`src/rtl/xgmii_66b_pkg.sv`:
```
// Shared constants and types for the XGMII -> 64b/66b transmit encoder.
// Holds XGMII control characters, block type fields, 7-bit control codes,
// sync headers, the transmit FSM state enum and the default scrambler seed.
package xgmii_66b_pkg;

  localparam int unsigned DATA_W = 64;
  localparam int unsigned LANES  = 8;
  localparam int unsigned SCR_W  = 58;

  // XGMII control characters
  localparam logic [7:0] XG_I = 8'h07;
  localparam logic [7:0] XG_S = 8'hFB;
  localparam logic [7:0] XG_T = 8'hFD;
  localparam logic [7:0] XG_E = 8'hFE;
  localparam logic [7:0] XG_O = 8'h9C;

  // Block type fields
  localparam logic [7:0] BT_C  = 8'h1E;
  localparam logic [7:0] BT_S0 = 8'h78;
  localparam logic [7:0] BT_S4 = 8'h33;
  localparam logic [7:0] BT_O0 = 8'h4B;

  // 7-bit control codes
  localparam logic [6:0] CC_I = 7'h00;
  localparam logic [6:0] CC_E = 7'h1E;

  // Sync headers
  localparam logic [1:0] HDR_CTRL = 2'b01;
  localparam logic [1:0] HDR_DATA = 2'b10;

  // Error block: control type with every code set to E
  localparam logic [DATA_W-1:0] EBLOCK = {{8{CC_E}}, BT_C};

  localparam logic [SCR_W-1:0] SCR_SEED_DEF = 58'h3FF_FFFF_FFFF_FFFF;

  typedef enum logic [2:0] {TX_INIT, TX_C, TX_D, TX_T, TX_E} tx_state_e;
  typedef enum logic [2:0] {L_D, L_I, L_S, L_T, L_O, L_E} lane_e;
  typedef enum logic [2:0] {COL_C, COL_S, COL_O, COL_D, COL_T, COL_E} col_e;

  // Per-lane character class; unknown control bytes are treated as E
  function automatic lane_e lane_class(input logic [7:0] b, input logic c);
    lane_e r;
    if (!c) begin
      r = L_D;
    end else begin
      case (b)
        XG_I:    r = L_I;
        XG_S:    r = L_S;
        XG_T:    r = L_T;
        XG_O:    r = L_O;
        default: r = L_E;
      endcase
    end
    return r;
  endfunction

  // Block type for a terminate in lane k
  function automatic logic [7:0] t_type(input logic [2:0] k);
    logic [7:0] r;
    case (k)
      3'd0:    r = 8'h87;
      3'd1:    r = 8'h99;
      3'd2:    r = 8'hAA;
      3'd3:    r = 8'hB4;
      3'd4:    r = 8'hCC;
      3'd5:    r = 8'hD2;
      3'd6:    r = 8'hE1;
      default: r = 8'hFF;
    endcase
    return r;
  endfunction

endpackage

```
`src/rtl/xgmii_66b_encoder_fsm_scrambler_58.sv`:
```
// x^58+x^39+1 self-synchronous scrambler, 64 bits per clock, LSB first.
// Also forms the registered output stage: header, valid and error flags are
// carried alongside the payload. With bypass_i set the payload passes
// unscrambled and the scrambler state is frozen.
// Ports: clk_i/rst_i (sync, active high), vld_i, bypass_i, data_i, head_i,
//        err_i in; data_o, head_o, vld_o, err_o registered out.
module scrambler_58
  import xgmii_66b_pkg::*;
#(
  parameter logic [SCR_W-1:0] SEED = SCR_SEED_DEF
) (
  input  logic              clk_i,
  input  logic              rst_i,
  input  logic              vld_i,
  input  logic              bypass_i,
  input  logic [DATA_W-1:0] data_i,
  input  logic [1:0]        head_i,
  input  logic              err_i,
  output logic [DATA_W-1:0] data_o,
  output logic [1:0]        head_o,
  output logic              vld_o,
  output logic              err_o
);

  localparam int unsigned TAP_A = 38;
  localparam int unsigned TAP_B = 57;

  logic [SCR_W-1:0]  state_q, state_d;
  logic [DATA_W-1:0] scr_d;
  logic [DATA_W-1:0] data_q;
  logic [1:0]        head_q;
  logic              vld_q, err_q;

  // Serial recurrence unrolled over 64 bits; each output bit feeds the shift
  always_comb begin
    state_d = state_q;
    scr_d   = '0;
    for (int i = 0; i < int'(DATA_W); i++) begin
      scr_d[i] = data_i[i] ^ state_d[TAP_A] ^ state_d[TAP_B];
      state_d  = {state_d[SCR_W-2:0], scr_d[i]};
    end
  end

  // Output stage; holds payload/header across invalid cycles
  always_ff @(posedge clk_i) begin
    if (rst_i) begin
      state_q <= SEED;
      data_q  <= '0;
      head_q  <= '0;
      vld_q   <= 1'b0;
      err_q   <= 1'b0;
    end else if (vld_i) begin
      if (!bypass_i) state_q <= state_d;
      data_q <= bypass_i ? data_i : scr_d;
      head_q <= head_i;
      vld_q  <= 1'b1;
      err_q  <= err_i;
    end else begin
      vld_q <= 1'b0;
      err_q <= 1'b0;
    end
  end

  assign data_o = data_q;
  assign head_o = head_q;
  assign vld_o  = vld_q;
  assign err_o  = err_q;

endmodule

```
`src/rtl/xgmii_66b_encoder_fsm.sv`:
```
// 64b/66b transmit encoder: classifies each XGMII column, sequences blocks
// with the transmit FSM (illegal sequences become error blocks), optionally
// scrambles the payload and keeps a saturating error-block counter.
// Ports: clk_i, rst_i (sync, active high); xgmii_txd_i/txc_i/txd_vld_i in;
//        encode_data_o/head_o/data_vld_o/error_o and err_cnt_o out.
// Latency is 1 cycle with the scrambler disabled, 2 cycles with it enabled.
module xgmii_66b_encoder_fsm
  import xgmii_66b_pkg::*;
#(
  parameter bit               SCRAMBLE_EN = 1'b1,
  parameter int unsigned      ERR_CNT_W   = 16,
  parameter logic [SCR_W-1:0] SCR_SEED    = SCR_SEED_DEF
) (
  input  logic                 clk_i,
  input  logic                 rst_i,
  input  logic [DATA_W-1:0]    xgmii_txd_i,
  input  logic [LANES-1:0]     xgmii_txc_i,
  input  logic                 xgmii_txd_vld_i,
  output logic [DATA_W-1:0]    encode_data_o,
  output logic [1:0]           encode_head_o,
  output logic                 encode_data_vld_o,
  output logic                 encode_error_o,
  output logic [ERR_CNT_W-1:0] err_cnt_o
);

  lane_e             lane_c [LANES];
  col_e              col;
  tx_state_e         state_q, state_d;
  logic              all_d, all_ie, is_s0, is_s4, is_o0, is_t, t_match;
  logic [2:0]        t_k;
  logic [DATA_W-1:0] blk_data;
  logic [1:0]        blk_head;
  logic              blk_err;

  logic [DATA_W-1:0]    s_data;
  logic [1:0]           s_head;
  logic                 s_vld, s_err;
  logic [ERR_CNT_W-1:0] cnt_q;

  // Lane classification
  always_comb begin
    for (int k = 0; k < int'(LANES); k++) begin
      lane_c[k] = lane_class(xgmii_txd_i[8*k +: 8], xgmii_txc_i[k]);
    end
  end

  // Column pattern detection
  always_comb begin
    all_d   = 1'b1;
    all_ie  = 1'b1;
    is_s0   = (lane_c[0] == L_S);
    is_s4   = (lane_c[4] == L_S);
    is_o0   = (lane_c[0] == L_O);
    is_t    = 1'b0;
    t_match = 1'b0;
    t_k     = '0;
    for (int k = 0; k < int'(LANES); k++) begin
      if (lane_c[k] != L_D) all_d = 1'b0;
      if (lane_c[k] != L_I && lane_c[k] != L_E) all_ie = 1'b0;
      if (k >= 1 && lane_c[k] != L_D) is_s0 = 1'b0;
      if (k <= 3 && lane_c[k] != L_I) is_s4 = 1'b0;
      if (k >= 5 && lane_c[k] != L_D) is_s4 = 1'b0;
      if (k >= 1 && k <= 3 && lane_c[k] != L_D) is_o0 = 1'b0;
      if (k >= 4 && lane_c[k] != L_I) is_o0 = 1'b0;
    end
    // Terminate in lane k: data below, idle above
    for (int k = 0; k < int'(LANES); k++) begin
      t_match = (lane_c[k] == L_T);
      for (int j = 0; j < int'(LANES); j++) begin
        if (j < k && lane_c[j] != L_D) t_match = 1'b0;
        if (j > k && lane_c[j] != L_I) t_match = 1'b0;
      end
      if (t_match) begin
        is_t = 1'b1;
        t_k  = 3'(k);
      end
    end
  end

  // Block formation, next-state and error substitution
  always_comb begin
    col      = COL_E;
    blk_data = EBLOCK;
    blk_head = HDR_CTRL;
    if (all_d) begin
      col      = COL_D;
      blk_data = xgmii_txd_i;
      blk_head = HDR_DATA;
    end else if (all_ie) begin
      col      = COL_C;
      blk_data = {56'h0, BT_C};
      for (int k = 0; k < int'(LANES); k++) begin
        blk_data[8+7*k +: 7] = (lane_c[k] == L_I) ? CC_I : CC_E;
      end
    end else if (is_s0) begin
      col      = COL_S;
      blk_data = {xgmii_txd_i[63:8], BT_S0};
    end else if (is_s4) begin
      col      = COL_S;
      blk_data = {xgmii_txd_i[63:40], 32'h0, BT_S4};
    end else if (is_o0) begin
      col      = COL_O;
      blk_data = {32'h0, xgmii_txd_i[31:8], BT_O0};
    end else if (is_t) begin
      col      = COL_T;
      blk_data = {56'h0, t_type(t_k)};
      for (int j = 0; j < int'(LANES) - 1; j++) begin
        if (j < int'(t_k)) blk_data[8+8*j +: 8] = xgmii_txd_i[8*j +: 8];
      end
    end

    state_d = TX_E;
    case (state_q)
      TX_INIT: begin
        if (col == COL_C)      state_d = TX_C;
        else if (col == COL_S) state_d = TX_D;
      end
      TX_C, TX_T: begin
        if (col == COL_C || col == COL_O) state_d = TX_C;
        else if (col == COL_S)            state_d = TX_D;
      end
      TX_D: begin
        if (col == COL_D)      state_d = TX_D;
        else if (col == COL_T) state_d = TX_T;
      end
      TX_E: begin
        if (col == COL_D)                      state_d = TX_D;
        else if (col == COL_T)                 state_d = TX_T;
        else if (col == COL_C || col == COL_O) state_d = TX_C;
        else if (col == COL_S)                 state_d = TX_D;
      end
      default: state_d = TX_E;
    endcase

    blk_err = (state_d == TX_E);
    if (blk_err) begin
      blk_data = EBLOCK;
      blk_head = HDR_CTRL;
    end
  end

  // FSM state advances on valid columns only
  always_ff @(posedge clk_i) begin
    if (rst_i) begin
      state_q <= TX_INIT;
    end else if (xgmii_txd_vld_i) begin
      state_q <= state_d;
    end
  end

  // Extra pipeline stage ahead of the scrambler when it is enabled
  if (SCRAMBLE_EN) begin : g_pipe
    logic [DATA_W-1:0] p_data_q;
    logic [1:0]        p_head_q;
    logic              p_vld_q, p_err_q;

    always_ff @(posedge clk_i) begin
      if (rst_i) begin
        p_data_q <= '0;
        p_head_q <= '0;
        p_vld_q  <= 1'b0;
        p_err_q  <= 1'b0;
      end else if (xgmii_txd_vld_i) begin
        p_data_q <= blk_data;
        p_head_q <= blk_head;
        p_vld_q  <= 1'b1;
        p_err_q  <= blk_err;
      end else begin
        p_vld_q <= 1'b0;
        p_err_q <= 1'b0;
      end
    end

    assign s_data = p_data_q;
    assign s_head = p_head_q;
    assign s_vld  = p_vld_q;
    assign s_err  = p_err_q;
  end else begin : g_nopipe
    assign s_data = blk_data;
    assign s_head = blk_head;
    assign s_vld  = xgmii_txd_vld_i;
    assign s_err  = blk_err;
  end

  scrambler_58 #(
    .SEED(SCR_SEED)
  ) u_scr (
    .clk_i    (clk_i),
    .rst_i    (rst_i),
    .vld_i    (s_vld),
    .bypass_i (!SCRAMBLE_EN),
    .data_i   (s_data),
    .head_i   (s_head),
    .err_i    (s_err),
    .data_o   (encode_data_o),
    .head_o   (encode_head_o),
    .vld_o    (encode_data_vld_o),
    .err_o    (encode_error_o)
  );

  // Counter updates on the same edge that registers the error pulse
  always_ff @(posedge clk_i) begin
    if (rst_i) begin
      cnt_q <= '0;
    end else if (s_vld && s_err && cnt_q != '1) begin
      cnt_q <= cnt_q + ERR_CNT_W'(1);
    end
  end

  assign err_cnt_o = cnt_q;

endmodule

```
`config.mk`:
```
export PLATFORM = asap7
export DESIGN_NAME = xgmii_66b_encoder_fsm
export DESIGN_NICKNAME = d
export VERILOG_FILES = /design/src/rtl/xgmii_66b_pkg.sv /design/src/rtl/xgmii_66b_encoder_fsm_scrambler_58.sv /design/src/rtl/xgmii_66b_encoder_fsm.sv
export SDC_FILE = /design/constraint.sdc
export NUM_CORES = 1
export LEC_CHECK = 0
export ABC_AREA = 1
export CORE_ASPECT_RATIO = 0.9
export CORE_MARGIN = 3
export CORE_UTILIZATION = 40
export CORNER = WC
export DETAILED_ROUTE_END_ITERATION = 10
export DONT_BUFFER_PORTS = 1
export PLACE_DENSITY = 0.54
export SLEW_MARGIN = 30
export SYNTH_ARGS = -nofsm -noshare
export SYNTH_HDL_FRONTEND = slang
export SYNTH_HIERARCHICAL = 1
export SYNTH_MINIMUM_KEEP_SIZE = 0
export SYNTH_SLANG_ARGS = --single-unit
```
`constraint.sdc`:
```
# times in ps, capacitances in fF
create_clock -name clk_i -period 1928 [get_ports clk_i]
set_clock_uncertainty 15 [all_clocks]
set_input_delay 96.4 -clock clk_i [delete_from_list [all_inputs] [get_ports clk_i]]
set_output_delay 96.4 -clock clk_i [all_outputs]
set_load 3 [all_outputs]
```
; ---- Yosys cells after proc, flatten, opt, wreduce, memory -nomap -nowiden
; Index checks and enable logic that the tools add are counted.
[classes]
n_addsub = 1
magnitude_cmp = 7
eq_ne = 83
n_mux = 165
n_bitwise = 130
n_reduce_logical = 25
[ops]
columns = operator, n
row1 = $mux 64, 7
row2 = $eq 8x8->1 const B, 24
row3 = $xor 1x1->1, 128
row4 = $pmux 3 s4, 9
row5 = $mux 1, 105
row6 = $mux 3, 26
row7 = $eq 8x3->1 const B, 8
row8 = $mux 8, 7
row9 = $pmux 7 s7, 1
row10 = $eq 3x2->1 const B, 16
row11 = $mux 5, 8
row12 = $eq 3x1->1 const B, 11
row13 = $ne 3x1->1 const B, 8
row14 = $ne 3x3->1 const B, 8
row15 = $reduce_bool 3->1, 8
row16 = $eq 3x3->1 const B, 7
row17 = $add 16x1->16 const B, 1
row18 = $ne 16x16->1 const B, 1
row19 = $logic_and 1x1->1, 10
row20 = $logic_not 3->1, 3
row21 = $lt 3x3->1 const A, 3
row22 = $lt 1x3->1 const A, 2
row23 = $lt 2x3->1 const A, 2
row24 = $reduce_or 2->1, 3
row25 = other kinds (3), 5
[word_totals]
reg_bits = 213
input_bits = 75
output_inout_bits = 84
word_cells = 422

; ---- Logic depth before layout (Yosys ltp)
; Gate-level depths: netlist (run 1).
[depth]
depth_word = 33
mapped_depth = 19
mapped_depth_nobuf = 18

; ---- By module
; The synthesis (run 1) kept the hierarchy.
[modules_own_cells]
columns = mod, instances, cells_per_inst, area_per_inst_um2, seq_area_each_um2
row1 = xgmii_66b_encoder_fsm, 1, 1103, 116.859, 25.369
row2 = scrambler_58, 1, 765, 102.658, 36.742

; ---- Worst setup path before layout (run 1)
; OpenSTA, ideal clock, no wires.
[synth_path]
kind = in2reg
from = in xgmii_txd_i[50]
to = reg g_pipe.p_data_q[12]
setup_time_ps = 29.9
arrival_ps = 656.9
required_ps = 1883.1
path_slack_ps = 1226.1
path_stages = 18
path_buffers = 2
cell_sequence = BUFx4f -> INVx2 -> NOR2x1 -> AND2x2 -> NAND2x1 -> NOR3x1 -> NAND2x2 -> OAI21x1 -> NOR2x2 -> NAND2x2 -> NOR2x2 -> NAND2x1 -> AOI21x1 -> INVx2 -> OAI21x1 -> BUFx3 -> NOR3x1 -> OAI21x1
[synth_between]
elab_chain_len = 28
elab_cells_between_ends = 86
cone_classes = order compare: 1 / eq/ne: 12 / mux: 69 / reduce/logical: 4
[synth_rtl]
columns = item, line_no
row1 = "start, declared", xgmii_66b_encoder_fsm.sv:16  ; input logic [DATA_W-1:0] xgmii_txd_i,
row2 = $eq 8x8->1 / $eq 8x3->1 (equally long branches), xgmii_66b_pkg.sv:46  ; case (b)
row3 = $pmux 3 s4 *, xgmii_66b_pkg.sv:46
row4 = $mux 3 *, xgmii_66b_pkg.sv:43  ; if (!c) begin
row5 = $ne 3x1->1, -
row6 = $mux 1 (2 in a row), xgmii_66b_encoder_fsm.sv:71  ; if (j > k && lane_c[j] != L_I) t_match = 1'b0;
row7 = $mux 1 (8 in a row), xgmii_66b_encoder_fsm.sv:73  ; if (t_match) begin
row8 = $mux 1, xgmii_66b_encoder_fsm.sv:104  ; end else if (is_t) begin
row9 = $mux 3, xgmii_66b_encoder_fsm.sv:101  ; end else if (is_o0) begin
row10 = [... 4 more ...], -
row11 = "$eq 3x1->1, or another cell as far along", "xgmii_66b_encoder_fsm.sv:116, xgmii_66b_encoder_fsm.sv:120, xgmii_66b_encoder_fsm.sv:130"
row12 = $mux 3 / $logic_or 1x1->1 (equally long branches), -
row13 = $mux 3, xgmii_66b_encoder_fsm.sv:119  ; if (col == COL_C || col == COL_O) state_d = TX_C;
row14 = $mux 3, xgmii_66b_encoder_fsm.sv:128  ; else if (col == COL_T) state_d = TX_T;
row15 = $mux 3, xgmii_66b_encoder_fsm.sv:127  ; if (col == COL_D) state_d = TX_D;
row16 = $pmux 3 s4, xgmii_66b_encoder_fsm.sv:113  ; case (state_q)
row17 = $eq 3x3->1, xgmii_66b_encoder_fsm.sv:135  ; blk_err = (state_d == TX_E);
row18 = $mux 64 *, xgmii_66b_encoder_fsm.sv:136  ; if (blk_err) begin
row19 = "end signal, assigned", xgmii_66b_encoder_fsm.sv:164  ; p_data_q <= blk_data;
row20 = "end, declared", xgmii_66b_encoder_fsm.sv:153  ; logic [DATA_W-1:0] p_data_q;
; Mark *: on every way between the ends. The rest lies on a longest branch, timed or not.
; A chain may end at the register's enable or synchronous reset.

; ---- Worst setup path in the final report (run 1)
[layout_path]
from = in xgmii_txd_i[24]
to = reg g_pipe.p_data_q[50]
[layout_between]
elab_chain_len = 31
elab_cells_between_ends = 118
cone_classes = order compare: 1 / eq/ne: 12 / mux: 101 / reduce/logical: 4
[layout_rtl]
columns = item, line_no
row1 = $eq 8x8->1 / $eq 8x3->1 (equally long branches), xgmii_66b_pkg.sv:46
row2 = $pmux 3 s4 *, xgmii_66b_pkg.sv:46
row3 = $mux 3 *, xgmii_66b_pkg.sv:43
row4 = $ne 3x1->1, -
row5 = $mux 1 (5 in a row), xgmii_66b_encoder_fsm.sv:71
row6 = $mux 1 (8 in a row), xgmii_66b_encoder_fsm.sv:73
row7 = $mux 1, xgmii_66b_encoder_fsm.sv:104
row8 = $mux 3, xgmii_66b_encoder_fsm.sv:101
row9 = [... 4 more ...], -
row10 = "$eq 3x1->1, or another cell as far along", "xgmii_66b_encoder_fsm.sv:116, xgmii_66b_encoder_fsm.sv:120, xgmii_66b_encoder_fsm.sv:130"
row11 = $mux 3 / $logic_or 1x1->1 (equally long branches), -
row12 = $mux 3, xgmii_66b_encoder_fsm.sv:119
row13 = $mux 3, xgmii_66b_encoder_fsm.sv:128
row14 = $mux 3, xgmii_66b_encoder_fsm.sv:127
row15 = $pmux 3 s4, xgmii_66b_encoder_fsm.sv:113
row16 = $eq 3x3->1, xgmii_66b_encoder_fsm.sv:135
row17 = $mux 64 *, xgmii_66b_encoder_fsm.sv:136
; Marks and branches as above.

==> impl_metrics.prom, run 1 <==
# TYPE chip_impl_metric gauge
chip_impl_metric{name="timing.fmax",unit="GHz"} 1.02
chip_impl_metric{name="io_buffer_count",unit=""} 0
chip_impl_metric{name="worst-endpoint-arrival",unit="ps"} 1080
chip_impl_metric{name="dr_wl_m4",unit="um"} 668
chip_impl_metric{name="clk-insertion-delay-late",unit="ps"} 126
chip_impl_info{name="failed_checks",value="slew limit"} 1
chip_impl_metric{name="syn_area",unit="um^2"} 220
chip_impl_metric{name="final.min_clock_period",unit="ps"} 982
chip_impl_metric{name="power-per-cell-area",unit="nW/um^2"} 1090
chip_impl_metric{name="synth_sequential_area_ratio",unit="%"} 28.3
chip_impl_metric{name="number_of_global_route_vias_before_repair",unit=""} 14100
chip_impl_metric{name="timing_worst_slew_pin_value",unit="ps"} 471
chip_impl_metric{name="wl_per_cell",unit="um"} 3.21
chip_impl_metric{name="synthesis.instances",unit=""} 1868
chip_impl_metric{name="post-route-cell-area",unit="um^2"} 232
chip_impl_metric{name="placement.cell_area",unit="um^2"} 217
chip_impl_metric{name="finalMaxSlewViolations",unit=""} 64
chip_impl_metric{name="layout-drive-gt1-share",unit="%"} 23.6
chip_impl_metric{name="ys_types",unit=""} 41
chip_impl_metric{name="gpl.final_weighted_congestion",unit=""} 0.587
chip_impl_metric{name="synth_warnings",unit=""} 33
chip_impl_metric{name="routed-via-count",unit=""} 16300
chip_impl_metric{name="leakage",unit="nW"} 2760
chip_impl_metric{name="cts_buffers",unit=""} 15
chip_impl_metric{name="drt-pass1-iter-count",unit=""} 4
chip_impl_metric{name="die-width",unit="um"} 30.7
chip_impl_metric{name="clk_path_buf_depth",unit=""} 3
chip_impl_metric{name="timing.final.setup_violations",unit=""} 0
chip_impl_metric{name="drv.max_cap_violation_count",unit=""} 0
chip_impl_metric{name="design.portCount",unit=""} 159
chip_impl_info{name="status",value="finished, violations left"} 1
chip_impl_metric{name="synth_seq_cells",unit=""} 213
chip_impl_metric{name="wl_m3",unit="um"} 3160
chip_impl_info{name="cp-end-kind",value="register"} 1
chip_impl_metric{name="totalWireLength",unit="um"} 6680
chip_impl_metric{name="initial_core_util",unit="%"} 40.8
chip_impl_metric{name="placementRows",unit=""} 81
chip_impl_info{name="cts_root_buffer_type",value="BUFx8"} 1
chip_impl_info{name="critical_path_launch_point_type",value="input port"} 1
chip_impl_metric{name="track_usage",unit="%"} 8.90
chip_impl_info{name="tritoncts",value="done"} 1
chip_impl_metric{name="m2Wirelength",unit="um"} 2590
chip_impl_metric{name="fp.dieArea",unit="um^2"} 866
chip_impl_metric{name="grt_start_max_net_pins",unit=""} 65
chip_impl_metric{name="max_slew_margin",unit="%"} -47.1
chip_impl_metric{name="crit_fanout",unit=""} 23
chip_impl_metric{name="detail_route.drc_violations",unit=""} 0
chip_impl_metric{name="core-area",unit="um^2"} 539
chip_impl_metric{name="grt_first_pass_wirelength",unit="um"} 9360
chip_impl_info{name="path_class",value="in -> reg"} 1
chip_impl_metric{name="cp_data_required_time",unit="ps"} 2026
chip_impl_metric{name="layout_worst_path_cycle_share",unit="%"} 50.9
chip_impl_metric{name="setup_tns",unit="ps"} 0
chip_impl_metric{name="clkTransAtPathRegs",unit="ps"} 22
chip_impl_metric{name="diodes",unit=""} 0
chip_impl_metric{name="dr.first_iter.drc_count",unit=""} 396
chip_impl_metric{name="post_synth.cell_area_avg",unit="um^2"} 0.118
chip_impl_metric{name="final_nets",unit=""} 1988
chip_impl_metric{name="detailed_place_hpwl",unit="um"} 5080
chip_impl_info{name="hp-class",value="in -> reg"} 1
chip_impl_metric{name="route.detailed.vias_per_inst",unit=""} 7.82
chip_impl_info{name="synth_flop_cell",value="DFFHQNx1"} 1
chip_impl_info{name="rsz0062_at_grt",value="no"} 1
chip_impl_metric{name="postSynth.asyncResetShare",unit="%"} 0
chip_impl_metric{name="die_h",unit="um"} 28.2
chip_impl_metric{name="cts_htree_levels",unit=""} 1
chip_impl_metric{name="globalRoute.totalOverflow",unit=""} 0
chip_impl_metric{name="final_antenna_net_count",unit=""} 0
chip_impl_metric{name="area_delta_synth_final",unit="%"} 5.79
chip_impl_metric{name="report.power.total",unit="uW"} 252
chip_impl_metric{name="timing_hold_violations_final",unit=""} 0
chip_impl_metric{name="worst_ir_drop_vdd",unit="mV"} 0.580
chip_impl_metric{name="cts.sink_count",unit=""} 213
chip_impl_metric{name="cts.repair_timing.setup_buffer_count",unit=""} 0
[logic make-up (layout without fill, tap and decap cells)]
family	Yosys count	after routing	share of synthesized area, %
XOR/XNOR	88	88	6.44
flip-flops	213	213	28.3
other	1	2	0.0199
AO/OA/AOI/OAI	563	563	28.9
AND/OR/NAND/NOR	616	616	26.5
buffers and inverters	387	439	9.86
[worst paths after layout]
path / from / to / cells past startpoint / slack (ps)
setup / recovery: xgmii_txd_i[24] / g_pipe.p_data_q[50]$_SDFFE_PP0P_ / 22 / 946
hold / removal: xgmii_txd_i[52] / g_pipe.p_data_q[52]$_SDFFE_PP0P_ / 4 / 4
setup reg to reg: state_q[2]$_SDFFE_PP0P_ / g_pipe.p_data_q[50]$_SDFFE_PP0P_ / 13 / 1170
hold reg to reg: g_pipe.p_data_q[52]$_SDFFE_PP0P_ / g_pipe.p_data_q[52]$_SDFFE_PP0P_ / 1 / 62
[registers in the layout, indices dropped and copies added (netlist names)]
register         cells
g_pipe.p_data_q     64
u_scr/data_o        64
u_scr/state_q       58
err_cnt_o           16
state_q              3
g_pipe.p_head_q      2
u_scr/head_o         2
g_pipe.p_err_q       1
g_pipe.p_vld_q       1
u_scr/err_o          1
u_scr/vld_o          1
[placed cells by master (no fill, tap or decap), drive strengths merged]
cell type,n
INV,282
OA21,114
AND3,42
AND4,2
OA211,3
XOR2,69
NAND2,237
NOR2,190
OR3,41
AND5,3
OAI22,27
AOI211,3
AOI21,117
AOI22,26
AO32,10
DFFHQN,213
OR4,1
OAI21,111
TIELO,2
BUF,157
AO22,47
AO21,105
OR5,1
NAND3,14
OR2,5
NOR3,26
AND2,54
XNOR2,19
[per-stage QoR]
step           utilization, %  hold WS [ps]  instances  setup slack [ps]
5_1_grt                  43.1         0.705       2083               914
6_report                 43.1          4.10       2083               946
4_1_cts                  42.9         0.518       2076               966
3_5_place_dp             40.3          62.4       1940               907
3_3_place_gp             40.1          62.5       1936               920
2_1_floorplan               -          59.4       1869              1226
[worst max-delay path, cell delays in order]
cell and delay, ps:
BUFx2 31, INVx2 20, NAND2x1 17, NOR2x1 19, NAND2x1 16, NAND2x1 21
NOR2x1 30, NAND2x1 41, NOR2x1 44, AOI21x1 21, BUFx2 65, INVx1 97
AND2x2 64, AOI21x1 46, NAND2x2 46, NAND2x2 76, BUFx2 129, INVx1 73
NAND2x1 30, BUFx2 33, AOI21x1 13, BUFx2 32
[what timing repair did]
action | CTS | global route
setup endpoints to repair | 0 | 0
hold buffers | 111 | 3
endpoints found under the hold margin | 88 | 3
[synthesized netlist by cell type, types with 10 or more instances]
library cell / instances / area share, %
INVx1: 268 / 5.3
NAND2x1: 227 / 9.0
DFFHQNx1: 213 / 28
NOR2x1: 186 / 7.4
AOI21x1: 117 / 6.2
OA21x2: 114 / 5.3
OAI21x1: 111 / 5.9
AO21x1: 105 / 4.2
BUFx2: 74 / 2.5
XOR2x2: 68 / 5.0
AND2x2: 53 / 2.1
AO22x1: 47 / 2.8
AND3x1: 42 / 1.7
OR3x1: 41 / 1.6
OAI22x1: 27 / 1.8
AOI22x1: 26 / 1.7
NOR3x1: 25 / 1.8
XNOR2x2: 19 / 1.4
BUFx3: 12 / 0.48
BUFx4f: 12 / 0.64
NAND3x1: 12 / 0.88
INVx2: 11 / 0.29
AO32x1: 10 / 0.53
NAND2x2: 10 / 0.66
[cell type report]
type / count / area [um^2]
Clock buffer: 23 / 5.66
Timing Repair Buffer: 134 / 11.2
Inverter: 280 / 12.5
Clock inverter: 2 / 0.262
Tie cell: 2 / 0.0875
Fill cell: 2801 / 306
Sequential cell: 213 / 62.1
Tap cell: 162 / 4.72
Multi-Input combinational cell: 1267 / 136
[power by group]
| part | leakage (nW) | internal, mW | switching [mW] |
|---|---|---|---|
| clock | 124 | 0.0479 | 0.0391 |
| sequential | 610 | 0.110 | 0.00367 |
| combinational | 2030 | 0.0208 | 0.0284 |
| total | 2760 | 0.178 | 0.0711 |
[metal layers]
layer / GRT usage (%) / part of all wire (%) / up-vias
M7: 0 / 0 / -
M6: 0 / 0 / 0
M5: 2.06 / 3.9 / 0
M4: 3.46 / 10 / 165
M3: 17.9 / 47 / 917
M2: 19.7 / 39 / 9080
M1: - / - / 6135
Note: power is estimated with default switching activity, not from simulation.
==> run 2: changes to the inputs <==
ABC_AREA = 0   (was 1)
clock period = 970 ps   (was 1928 ps; I/O delays follow)
==> run 2 against run 1 <==
Net effect:
- die area decreased by 1.0%
- register-to-register slack worse by 870 ps
- the flow now finishes without violations
- non-clock buffer count is 4 higher
- worst setup slack lost 740 ps
- hold slack improved by 0.54 ps
- critical path depth down 10
- combinational power grew 110%
- power is 99% higher
- wire length increased by 4.3%
- largest cell class unchanged
- flip-flop and latch count stayed put
==> impl_metrics.prom, run 2 <==
# TYPE chip_impl_metric gauge
chip_impl_metric{name="post_synth.cell_area_avg",unit="um^2"} 0.123
chip_impl_info{name="synthMostInstantiatedCell",value="INVx1"} 1
chip_impl_metric{name="postSynthNetCount",unit=""} 1837
chip_impl_metric{name="cts.sink_count",unit=""} 213
chip_impl_info{name="rsz0062_at_grt",value="no"} 1
chip_impl_metric{name="die-width",unit="um"} 30.5
chip_impl_info{name="cts_root_buffer_type",value="BUFx8"} 1
chip_impl_metric{name="clk_path_buf_depth",unit=""} 3
chip_impl_metric{name="route.detailed.vias_per_inst",unit=""} 8.70
chip_impl_metric{name="final_nets",unit=""} 1841
chip_impl_info{name="timing.hold.worst_endpoint",value="g_pipe.p_data_q[37]$_SDFFE_PP0P_"} 1
chip_impl_metric{name="clkTransAtPathRegs",unit="ps"} 22
chip_impl_metric{name="crit_fanout",unit=""} 26
chip_impl_metric{name="leakage",unit="nW"} 2820
chip_impl_metric{name="wl_per_cell",unit="um"} 3.61
chip_impl_metric{name="routed-via-count",unit=""} 16800
chip_impl_metric{name="synth_sequential_area_ratio",unit="%"} 28.7
chip_impl_info{name="worst_r2r_startpoint",value="state_q[2]$_SDFFE_PP0P_"} 1
chip_impl_metric{name="report.power.total",unit="uW"} 502
chip_impl_info{name="synthTopCellsByCount",value="222 x INVx1, 213 x DFFHQNx1, 124 x BUFx2"} 1
chip_impl_metric{name="track_usage",unit="%"} 9.24
chip_impl_metric{name="r2r_cells",unit=""} 10
chip_impl_metric{name="reg2reg_setup_slack",unit="ps"} 303
chip_impl_metric{name="synth_seq_cells",unit=""} 213
chip_impl_metric{name="placementRows",unit=""} 80
chip_impl_metric{name="globalRoute.totalOverflow",unit=""} 0
chip_impl_info{name="cp-end-kind",value="register"} 1
chip_impl_metric{name="number_of_global_route_vias_before_repair",unit=""} 14000
chip_impl_metric{name="detail_route.drc_violations",unit=""} 0
chip_impl_metric{name="layout_worst_path_cycle_share",unit="%"} 78.6
chip_impl_metric{name="num-fill-cells",unit=""} 2662
chip_impl_info{name="status",value="finished clean"} 1
chip_impl_metric{name="power-per-cell-area",unit="nW/um^2"} 2210
chip_impl_metric{name="worst-endpoint-arrival",unit="ps"} 841
chip_impl_metric{name="totalWireLength",unit="um"} 6970
chip_impl_info{name="crit-reg2reg-capture",value="g_pipe.p_data_q[49]$_SDFFE_PP0P_"} 1
chip_impl_metric{name="drv.max_cap_violation_count",unit=""} 0
chip_impl_metric{name="final_antenna_net_count",unit=""} 0
chip_impl_metric{name="layout-drive-gt1-share",unit="%"} 37.2
chip_impl_metric{name="setup_tns",unit="ps"} 0
chip_impl_metric{name="cts.repair_timing.setup_buffer_count",unit=""} 0
chip_impl_metric{name="comb_power_share",unit="%"} 21.0
chip_impl_metric{name="internal-power",unit="uW"} 364
chip_impl_metric{name="design.portCount",unit=""} 159
chip_impl_metric{name="diodes",unit=""} 0
chip_impl_metric{name="cp_data_required_time",unit="ps"} 1048
chip_impl_metric{name="timing.hold.worst_path_depth",unit=""} 3
chip_impl_metric{name="p_switching",unit="uW"} 135
chip_impl_metric{name="area_delta_synth_final",unit="%"} 4.50
chip_impl_info{name="synth_flop_cell",value="DFFHQNx1"} 1
chip_impl_info{name="critical_path_launch_point_type",value="input port"} 1
chip_impl_metric{name="timing_hold_violations_final",unit=""} 0
chip_impl_metric{name="power.clock.fraction",unit="%"} 33.8
chip_impl_metric{name="worst_ir_drop_vdd",unit="mV"} 1.17
chip_impl_info{name="tritoncts",value="done"} 1
chip_impl_metric{name="timing.fmax",unit="GHz"} 1.31
chip_impl_metric{name="final.min_clock_period",unit="ps"} 763
chip_impl_metric{name="power.switching_fraction",unit="%"} 26.9
chip_impl_metric{name="timing.final.setup_violations",unit=""} 0
chip_impl_metric{name="grt_start_max_net_pins",unit=""} 65
chip_impl_info{name="synth_top_cells_by_area",value="DFFHQNx1 29%, XNOR2x2 7.5%, AND2x2 4.8%"} 1
chip_impl_metric{name="yosysTopAreaCellShare",unit="%"} 28.7
chip_impl_metric{name="syn_area",unit="um^2"} 217
chip_impl_metric{name="p_seq_share",unit="%"} 45.2
chip_impl_metric{name="ys_types",unit=""} 46
chip_impl_metric{name="core-area",unit="um^2"} 528
chip_impl_metric{name="grt_first_pass_wirelength",unit="um"} 9660
chip_impl_info{name="hp-class",value="in -> reg"} 1
chip_impl_metric{name="cts_buffers",unit=""} 15
chip_impl_metric{name="die_h",unit="um"} 28.1
chip_impl_info{name="holdCritStartpoint",value="xgmii_txd_i[37]"} 1
chip_impl_metric{name="clk-insertion-delay-late",unit="ps"} 118
chip_impl_metric{name="fp.dieArea",unit="um^2"} 857
chip_impl_metric{name="cts_htree_levels",unit=""} 1
chip_impl_metric{name="postSynth.asyncResetShare",unit="%"} 0
chip_impl_metric{name="finalMaxSlewViolations",unit=""} 0
chip_impl_metric{name="max_slew_margin",unit="%"} 34.4
chip_impl_metric{name="dr.first_iter.drc_count",unit=""} 446
chip_impl_info{name="layout.cells.most_common",value="INVx1"} 1
chip_impl_metric{name="timing_worst_slew_pin_value",unit="ps"} 210
chip_impl_metric{name="drt-pass1-iter-count",unit=""} 4
chip_impl_metric{name="initial_core_util",unit="%"} 41.0
chip_impl_info{name="synthDominantAreaCellType",value="DFFHQNx1"} 1
chip_impl_info{name="path_class",value="in -> reg"} 1
chip_impl_metric{name="detailed_place_hpwl",unit="um"} 5250
chip_impl_metric{name="gpl.final_weighted_congestion",unit=""} 0.591
chip_impl_info{name="layout.cells.most_common_list",value="219 x INVx1, 213 x DFFHQNx1, 127 x BUFx2, 119 x AND2x2, 110 x AO21x1"} 1
chip_impl_metric{name="synthesis.instances",unit=""} 1762
chip_impl_metric{name="io_buffer_count",unit=""} 0
chip_impl_metric{name="synth_warnings",unit=""} 33
-- run 2: worst max-delay path by stage --
stage,startpoint,endpoint,slack (ps),cells past startpoint
after floorplan,xgmii_txc_i[2],g_pipe.p_data_q[23]$_SDFFE_PP0P_,271,13
after global routing,xgmii_txc_i[3],g_pipe.p_data_q[49]$_SDFFE_PP0P_,195,12
after detailed placement,xgmii_txc_i[3],g_pipe.p_data_q[60]$_SDFFE_PP0P_,157,10
after global placement,xgmii_txc_i[3],g_pipe.p_data_q[61]$_SDFFE_PP0P_,166,10
final,xgmii_txc_i[3],g_pipe.p_data_q[49]$_SDFFE_PP0P_,207,12
after CTS,xgmii_txc_i[3],g_pipe.p_data_q[50]$_SDFFE_PP0P_,228,12
-- run 2: power groups by stage --
stage	logic (mW)	registers (mW)	clock network, mW
floorplan	0.0926	0.231	0
global placement	0.0963	0.233	0
detailed placement	0.0967	0.233	0
CTS	0.105	0.227	0.171
global route	0.110	0.227	0.177
finish	0.105	0.227	0.169
-- run 2: layout make-up --
| type | instances | area, um^2 | share of cell area [%] |
|---|---|---|---|
| multi-input cells | 1174 | 133 | 58.7 |
| flip-flops and latches | 213 | 62.1 | 27.4 |
| repair buffers | 138 | 10.8 | 4.78 |
| inverters | 223 | 9.91 | 4.38 |
| clock buffers | 22 | 5.51 | 2.43 |
| well taps | 160 | 4.67 | 2.06 |
| clock inverters | 2 | 0.481 | 0.212 |
| tie cells | 1 | 0.0437 | 0.0193 |
-- run 2: routing by layer --
| layer | GRT usage (%) | vias up | part of all wire, % | wire (um) |
|---|---|---|---|---|
| M6 | 0 | 0 | 0 | 0 |
| M7 | 0 | - | 0 | 0 |
| M5 | 1.79 | 0 | 3.3 | 231 |
| M4 | 3.45 | 168 | 12 | 870 |
| M3 | 18.1 | 1183 | 46 | 3200 |
| M2 | 21.6 | 9435 | 38 | 2670 |
| M1 | - | 6036 | - | - |
-- run 2: stage by stage --
step | cell area, um^2 | std cells | worst slack, ps | util, % | hold WS (ps)
floorplan | 217 | 1762 | 271 | - | 54.8
global placement | 211 | 1782 | 166 | 39.8 | 45.7
detailed placement | 211 | 1789 | 157 | 40.0 | 46.8
CTS | 226 | 1931 | 228 | 42.8 | 0.842
global route | 226 | 1933 | 195 | 42.9 | 2.13
finish | 226 | 1933 | 207 | 42.9 | 4.65
-- run 2: kinds of logic after synthesis --
kind of cell	count (synthesis)	share of synthesized area (%)
buffers and inverters	374	9.99
XOR/XNOR	152	11.4
other	1	0.0202
AO/OA/AOI/OAI	452	24.8
flip-flops	213	28.7
AND/OR/NAND/NOR	570	25.2
-- run 2: what timing repair did --
| item | in CTS | in global routing |
|---|---|---|
| hold buffers | 118 | 0 |
| hold endpoints to repair | 149 | 0 |
| endpoints found under the setup margin | 0 | 0 |
-- run 2: worst max-delay path: stages --
cell      delay (ps)
OR4x1             72
NOR2x2            37
AND5x2           105
AO31x2            86
AOI211x1          42
OA211x2          120
OA211x2           81
OA21x2            80
OA211x2           70
BUFx2             32
AOI211x1          20
BUFx2             37
==> run 3: changes to the inputs <==
clock period = 730 ps   (was 970 ps; I/O delays follow)
==> run 3 against run 2 <==
Net effect:
- power increased by 33%
- first-iteration DRC count rose by 10%
- non-clock buffer count grew 51
- worst setup slack worse by 130 ps
- register-to-register slack worse by 200 ps
- clock-buffer cell count is 1 lower
- die area is the same
- via count is 1.0% higher
- combinational power up 35%
- critical path type unchanged
- cell count grew 2.7%
==> impl_metrics.prom, run 3 (same netlist as run 2, synthesis figures left out) <==
# TYPE chip_impl_metric gauge
chip_impl_metric{name="cpPeakStageDelay",unit="ps"} 100
chip_impl_metric{name="power-per-cell-area",unit="nW/um^2"} 2910
chip_impl_info{name="rsz0062_at_grt",value="no"} 1
chip_impl_info{name="tritoncts",value="done"} 1
chip_impl_metric{name="global_route.usage.m4",unit="%"} 4.46
chip_impl_metric{name="clk_path_buf_depth",unit=""} 3
chip_impl_metric{name="cp.buffers_inverters",unit=""} 4
chip_impl_metric{name="layout_worst_path_cycle_share",unit="%"} 89.6
chip_impl_metric{name="final_antenna_net_count",unit=""} 0
chip_impl_metric{name="detailed_place_hpwl",unit="um"} 5420
chip_impl_metric{name="cts-hold-fix-buffers",unit=""} 152
chip_impl_metric{name="io_buffer_count",unit=""} 0
chip_impl_metric{name="placementRows",unit=""} 80
chip_impl_metric{name="track_usage",unit="%"} 9.38
chip_impl_metric{name="cp_data_required_time",unit="ps"} 812
chip_impl_info{name="cpLargestDelayFamily",value="compound AO/OA/AOI/OAI gates"} 1
chip_impl_metric{name="setup_tns",unit="ps"} 0
chip_impl_metric{name="timing_hold_violations_final",unit=""} 0
chip_impl_metric{name="finalMaxSlewViolations",unit=""} 0
chip_impl_metric{name="routed-via-count",unit=""} 17000
chip_impl_metric{name="finalHoldWorstSlack",unit="ps"} 1.18
chip_impl_metric{name="layout-drive-gt1-share",unit="%"} 39.0
chip_impl_info{name="cts_root_buffer_type",value="BUFx8"} 1
chip_impl_info{name="cp_capture_point",value="g_pipe.p_data_q[4]$_SDFFE_PP0P_"} 1
chip_impl_metric{name="totalWireLength",unit="um"} 7060
chip_impl_metric{name="timing.final.setup_violations",unit=""} 0
chip_impl_metric{name="num-fill-cells",unit=""} 2759
chip_impl_metric{name="clk-insertion-delay-late",unit="ps"} 120
chip_impl_metric{name="timing.critical_path.depth",unit=""} 13
chip_impl_metric{name="die_h",unit="um"} 28.1
chip_impl_metric{name="grt_start_max_net_pins",unit=""} 65
chip_impl_metric{name="grt_first_pass_wirelength",unit="um"} 9820
chip_impl_info{name="hp-class",value="in -> reg"} 1
chip_impl_info{name="timing.critical_path.cells",value="BUFx2 -> INVx1 -> AND5x1 -> AO21x1 -> OR5x1 -> AO211x2 -> OA211x2 -> OA211x2 -> OA21x2 -> OA33x2 -> BUFx2 -> OA21x2 -> BUFx2"} 1
chip_impl_metric{name="crit_fanout",unit=""} 26
chip_impl_info{name="cp-end-kind",value="register"} 1
chip_impl_metric{name="number_of_global_route_vias_before_repair",unit=""} 14500
chip_impl_info{name="crit-reg2reg-capture",value="err_cnt_o[14]$_SDFFE_PP0P_"} 1
chip_impl_metric{name="cts_htree_levels",unit=""} 1
chip_impl_metric{name="final_nets",unit=""} 1892
chip_impl_metric{name="timing.fmax",unit="GHz"} 1.53
chip_impl_metric{name="fp.dieArea",unit="um^2"} 857
chip_impl_metric{name="diodes",unit=""} 0
chip_impl_metric{name="core-area",unit="um^2"} 528
chip_impl_metric{name="cts.sink_count",unit=""} 213
chip_impl_metric{name="wl_per_cell",unit="um"} 3.56
chip_impl_info{name="path_class",value="in -> reg"} 1
chip_impl_metric{name="die-width",unit="um"} 30.5
chip_impl_metric{name="cts_buffers",unit=""} 15
chip_impl_metric{name="final.min_clock_period",unit="ps"} 654
chip_impl_metric{name="report.power.total",unit="uW"} 669
chip_impl_metric{name="grtUsagem2",unit="%"} 20.8
chip_impl_metric{name="leakage",unit="nW"} 2910
chip_impl_metric{name="r2r_cells",unit=""} 10
chip_impl_info{name="layout.cells.most_common_list",value="219 x INVx1, 213 x DFFHQNx1, 177 x BUFx2, 119 x AND2x2, 110 x AO21x1"} 1
chip_impl_metric{name="initial_core_util",unit="%"} 41.0
chip_impl_metric{name="multi_input_area",unit="um^2"} 133
chip_impl_metric{name="timing_worst_slew_pin_value",unit="ps"} 206
chip_impl_metric{name="placed_cells_incl_taps",unit=""} 1806
chip_impl_metric{name="max_slew_margin",unit="%"} 35.7
chip_impl_info{name="path_common_cell",value="BUFx2"} 1
chip_impl_metric{name="drv.max_cap_violation_count",unit=""} 0
chip_impl_metric{name="worst_ir_drop_vdd",unit="mV"} 1.38
chip_impl_metric{name="dr.first_iter.drc_count",unit=""} 492
chip_impl_metric{name="drt-pass1-iter-count",unit=""} 4
chip_impl_info{name="grt.busiest_layer",value="M2"} 1
chip_impl_metric{name="worst-endpoint-arrival",unit="ps"} 736
chip_impl_metric{name="area_delta_synth_final",unit="%"} 6.26
chip_impl_metric{name="globalRoute.totalOverflow",unit=""} 0
chip_impl_metric{name="design.portCount",unit=""} 159
chip_impl_info{name="critical_path_launch_point_type",value="input port"} 1
chip_impl_metric{name="area.sequential",unit="um^2"} 62.1
chip_impl_metric{name="clkTransAtPathRegs",unit="ps"} 23
chip_impl_metric{name="gpl.final_weighted_congestion",unit=""} 0.637
chip_impl_info{name="worst_r2r_startpoint",value="err_cnt_o[2]$_SDFFE_PP0P_"} 1
chip_impl_metric{name="groute.layer.m3.usage",unit="%"} 18.1
chip_impl_info{name="layout.cells.most_common",value="INVx1"} 1
chip_impl_metric{name="cts.repair_timing.setup_buffer_count",unit=""} 0
chip_impl_info{name="critical_path.startpoint",value="xgmii_txd_i[0]"} 1
chip_impl_metric{name="detail_route.drc_violations",unit=""} 0
chip_impl_metric{name="reg2reg_setup_slack",unit="ps"} 105
chip_impl_info{name="critical_path.slowest_cell",value="OA21x2"} 1
chip_impl_info{name="status",value="finished clean"} 1
chip_impl_metric{name="route.detailed.vias_per_inst",unit=""} 8.56
chip_impl_metric{name="post_layout_nonfiller_instances",unit=""} 1986
[run 3: changes by cell type in the layout (fill, tap and decap cells not counted), sizes merged]
cell	before	now
INV	224	227
BUF	160	210
[run 3: report_power, final]
| group | total (mW) | leakage, nW | internal [mW] | switching [mW] |
|---|---|---|---|---|
| Sequential | 0.301 | 617 | 0.291 | 0.00932 |
| Combinational | 0.142 | 2170 | 0.0704 | 0.0698 |
| Clock | 0.226 | 122 | 0.122 | 0.104 |
| Total | 0.669 | 2910 | 0.483 | 0.183 |
[run 3: how the worst min path moves through the flow]
stage | cells past startpoint | end | slack, ps | from
detailed placement | 1 | g_pipe.p_data_q[49]$_SDFFE_PP0P_ | 34 | rst_i
floorplan | 2 | state_q[1]$_SDFFE_PP0P_ | 43 | xgmii_txd_vld_i
global placement | 1 | g_pipe.p_data_q[49]$_SDFFE_PP0P_ | 35 | rst_i
CTS | 4 | g_pipe.p_data_q[2]$_SDFFE_PP0P_ | 0.4 | xgmii_txd_i[2]
finish | 4 | g_pipe.p_data_q[56]$_SDFFE_PP0P_ | 1 | xgmii_txd_i[56]
global route | 4 | g_pipe.p_data_q[59]$_SDFFE_PP0P_ | 0.07 | xgmii_txd_i[59]
[run 3: per-layer routing]
metal  up-vias  wire [um]  part of all wire [%]
M5           0        326                   4.6
M1        6140          -                     -
M2        9383       2590                    37
M6           0          0                     0
M3        1278       3200                    45
M4         192        954                    14
M7           -          0                     0
[run 3: per-stage QoR]
step | utilization (%) | setup WS, ps | area, um^2
final | 43.6 | 76.1 | 230
after CTS | 43.6 | 97.4 | 230
after global routing | 43.6 | 72.6 | 230
after global placement | 40.1 | 29.8 | 212
after detailed placement | 40.3 | 18.6 | 213
after floorplan | - | 43.4 | 217
[run 3: layout make-up]
class / count / area share (%)
Inverter: 223 / 4.31
Sequential cell: 213 / 27.0
Multi-Input combinational cell: 1174 / 57.7
Clock buffer: 21 / 2.32
Clock inverter: 5 / 0.298
Tap cell: 160 / 2.03
Tie cell: 1 / 0.0190
Timing Repair Buffer: 189 / 6.35
[run 3: worst reg2reg max path: stages (launching register included)]
cell and delay, ps:
DFFHQNx1 98, OR4x1 65, OR4x1 75, OR5x1 86, OAI21x1 42, OR3x1 52, OR3x1 47, OR3x1 48
OR3x1 40, AO221x1 41, INVx1 13
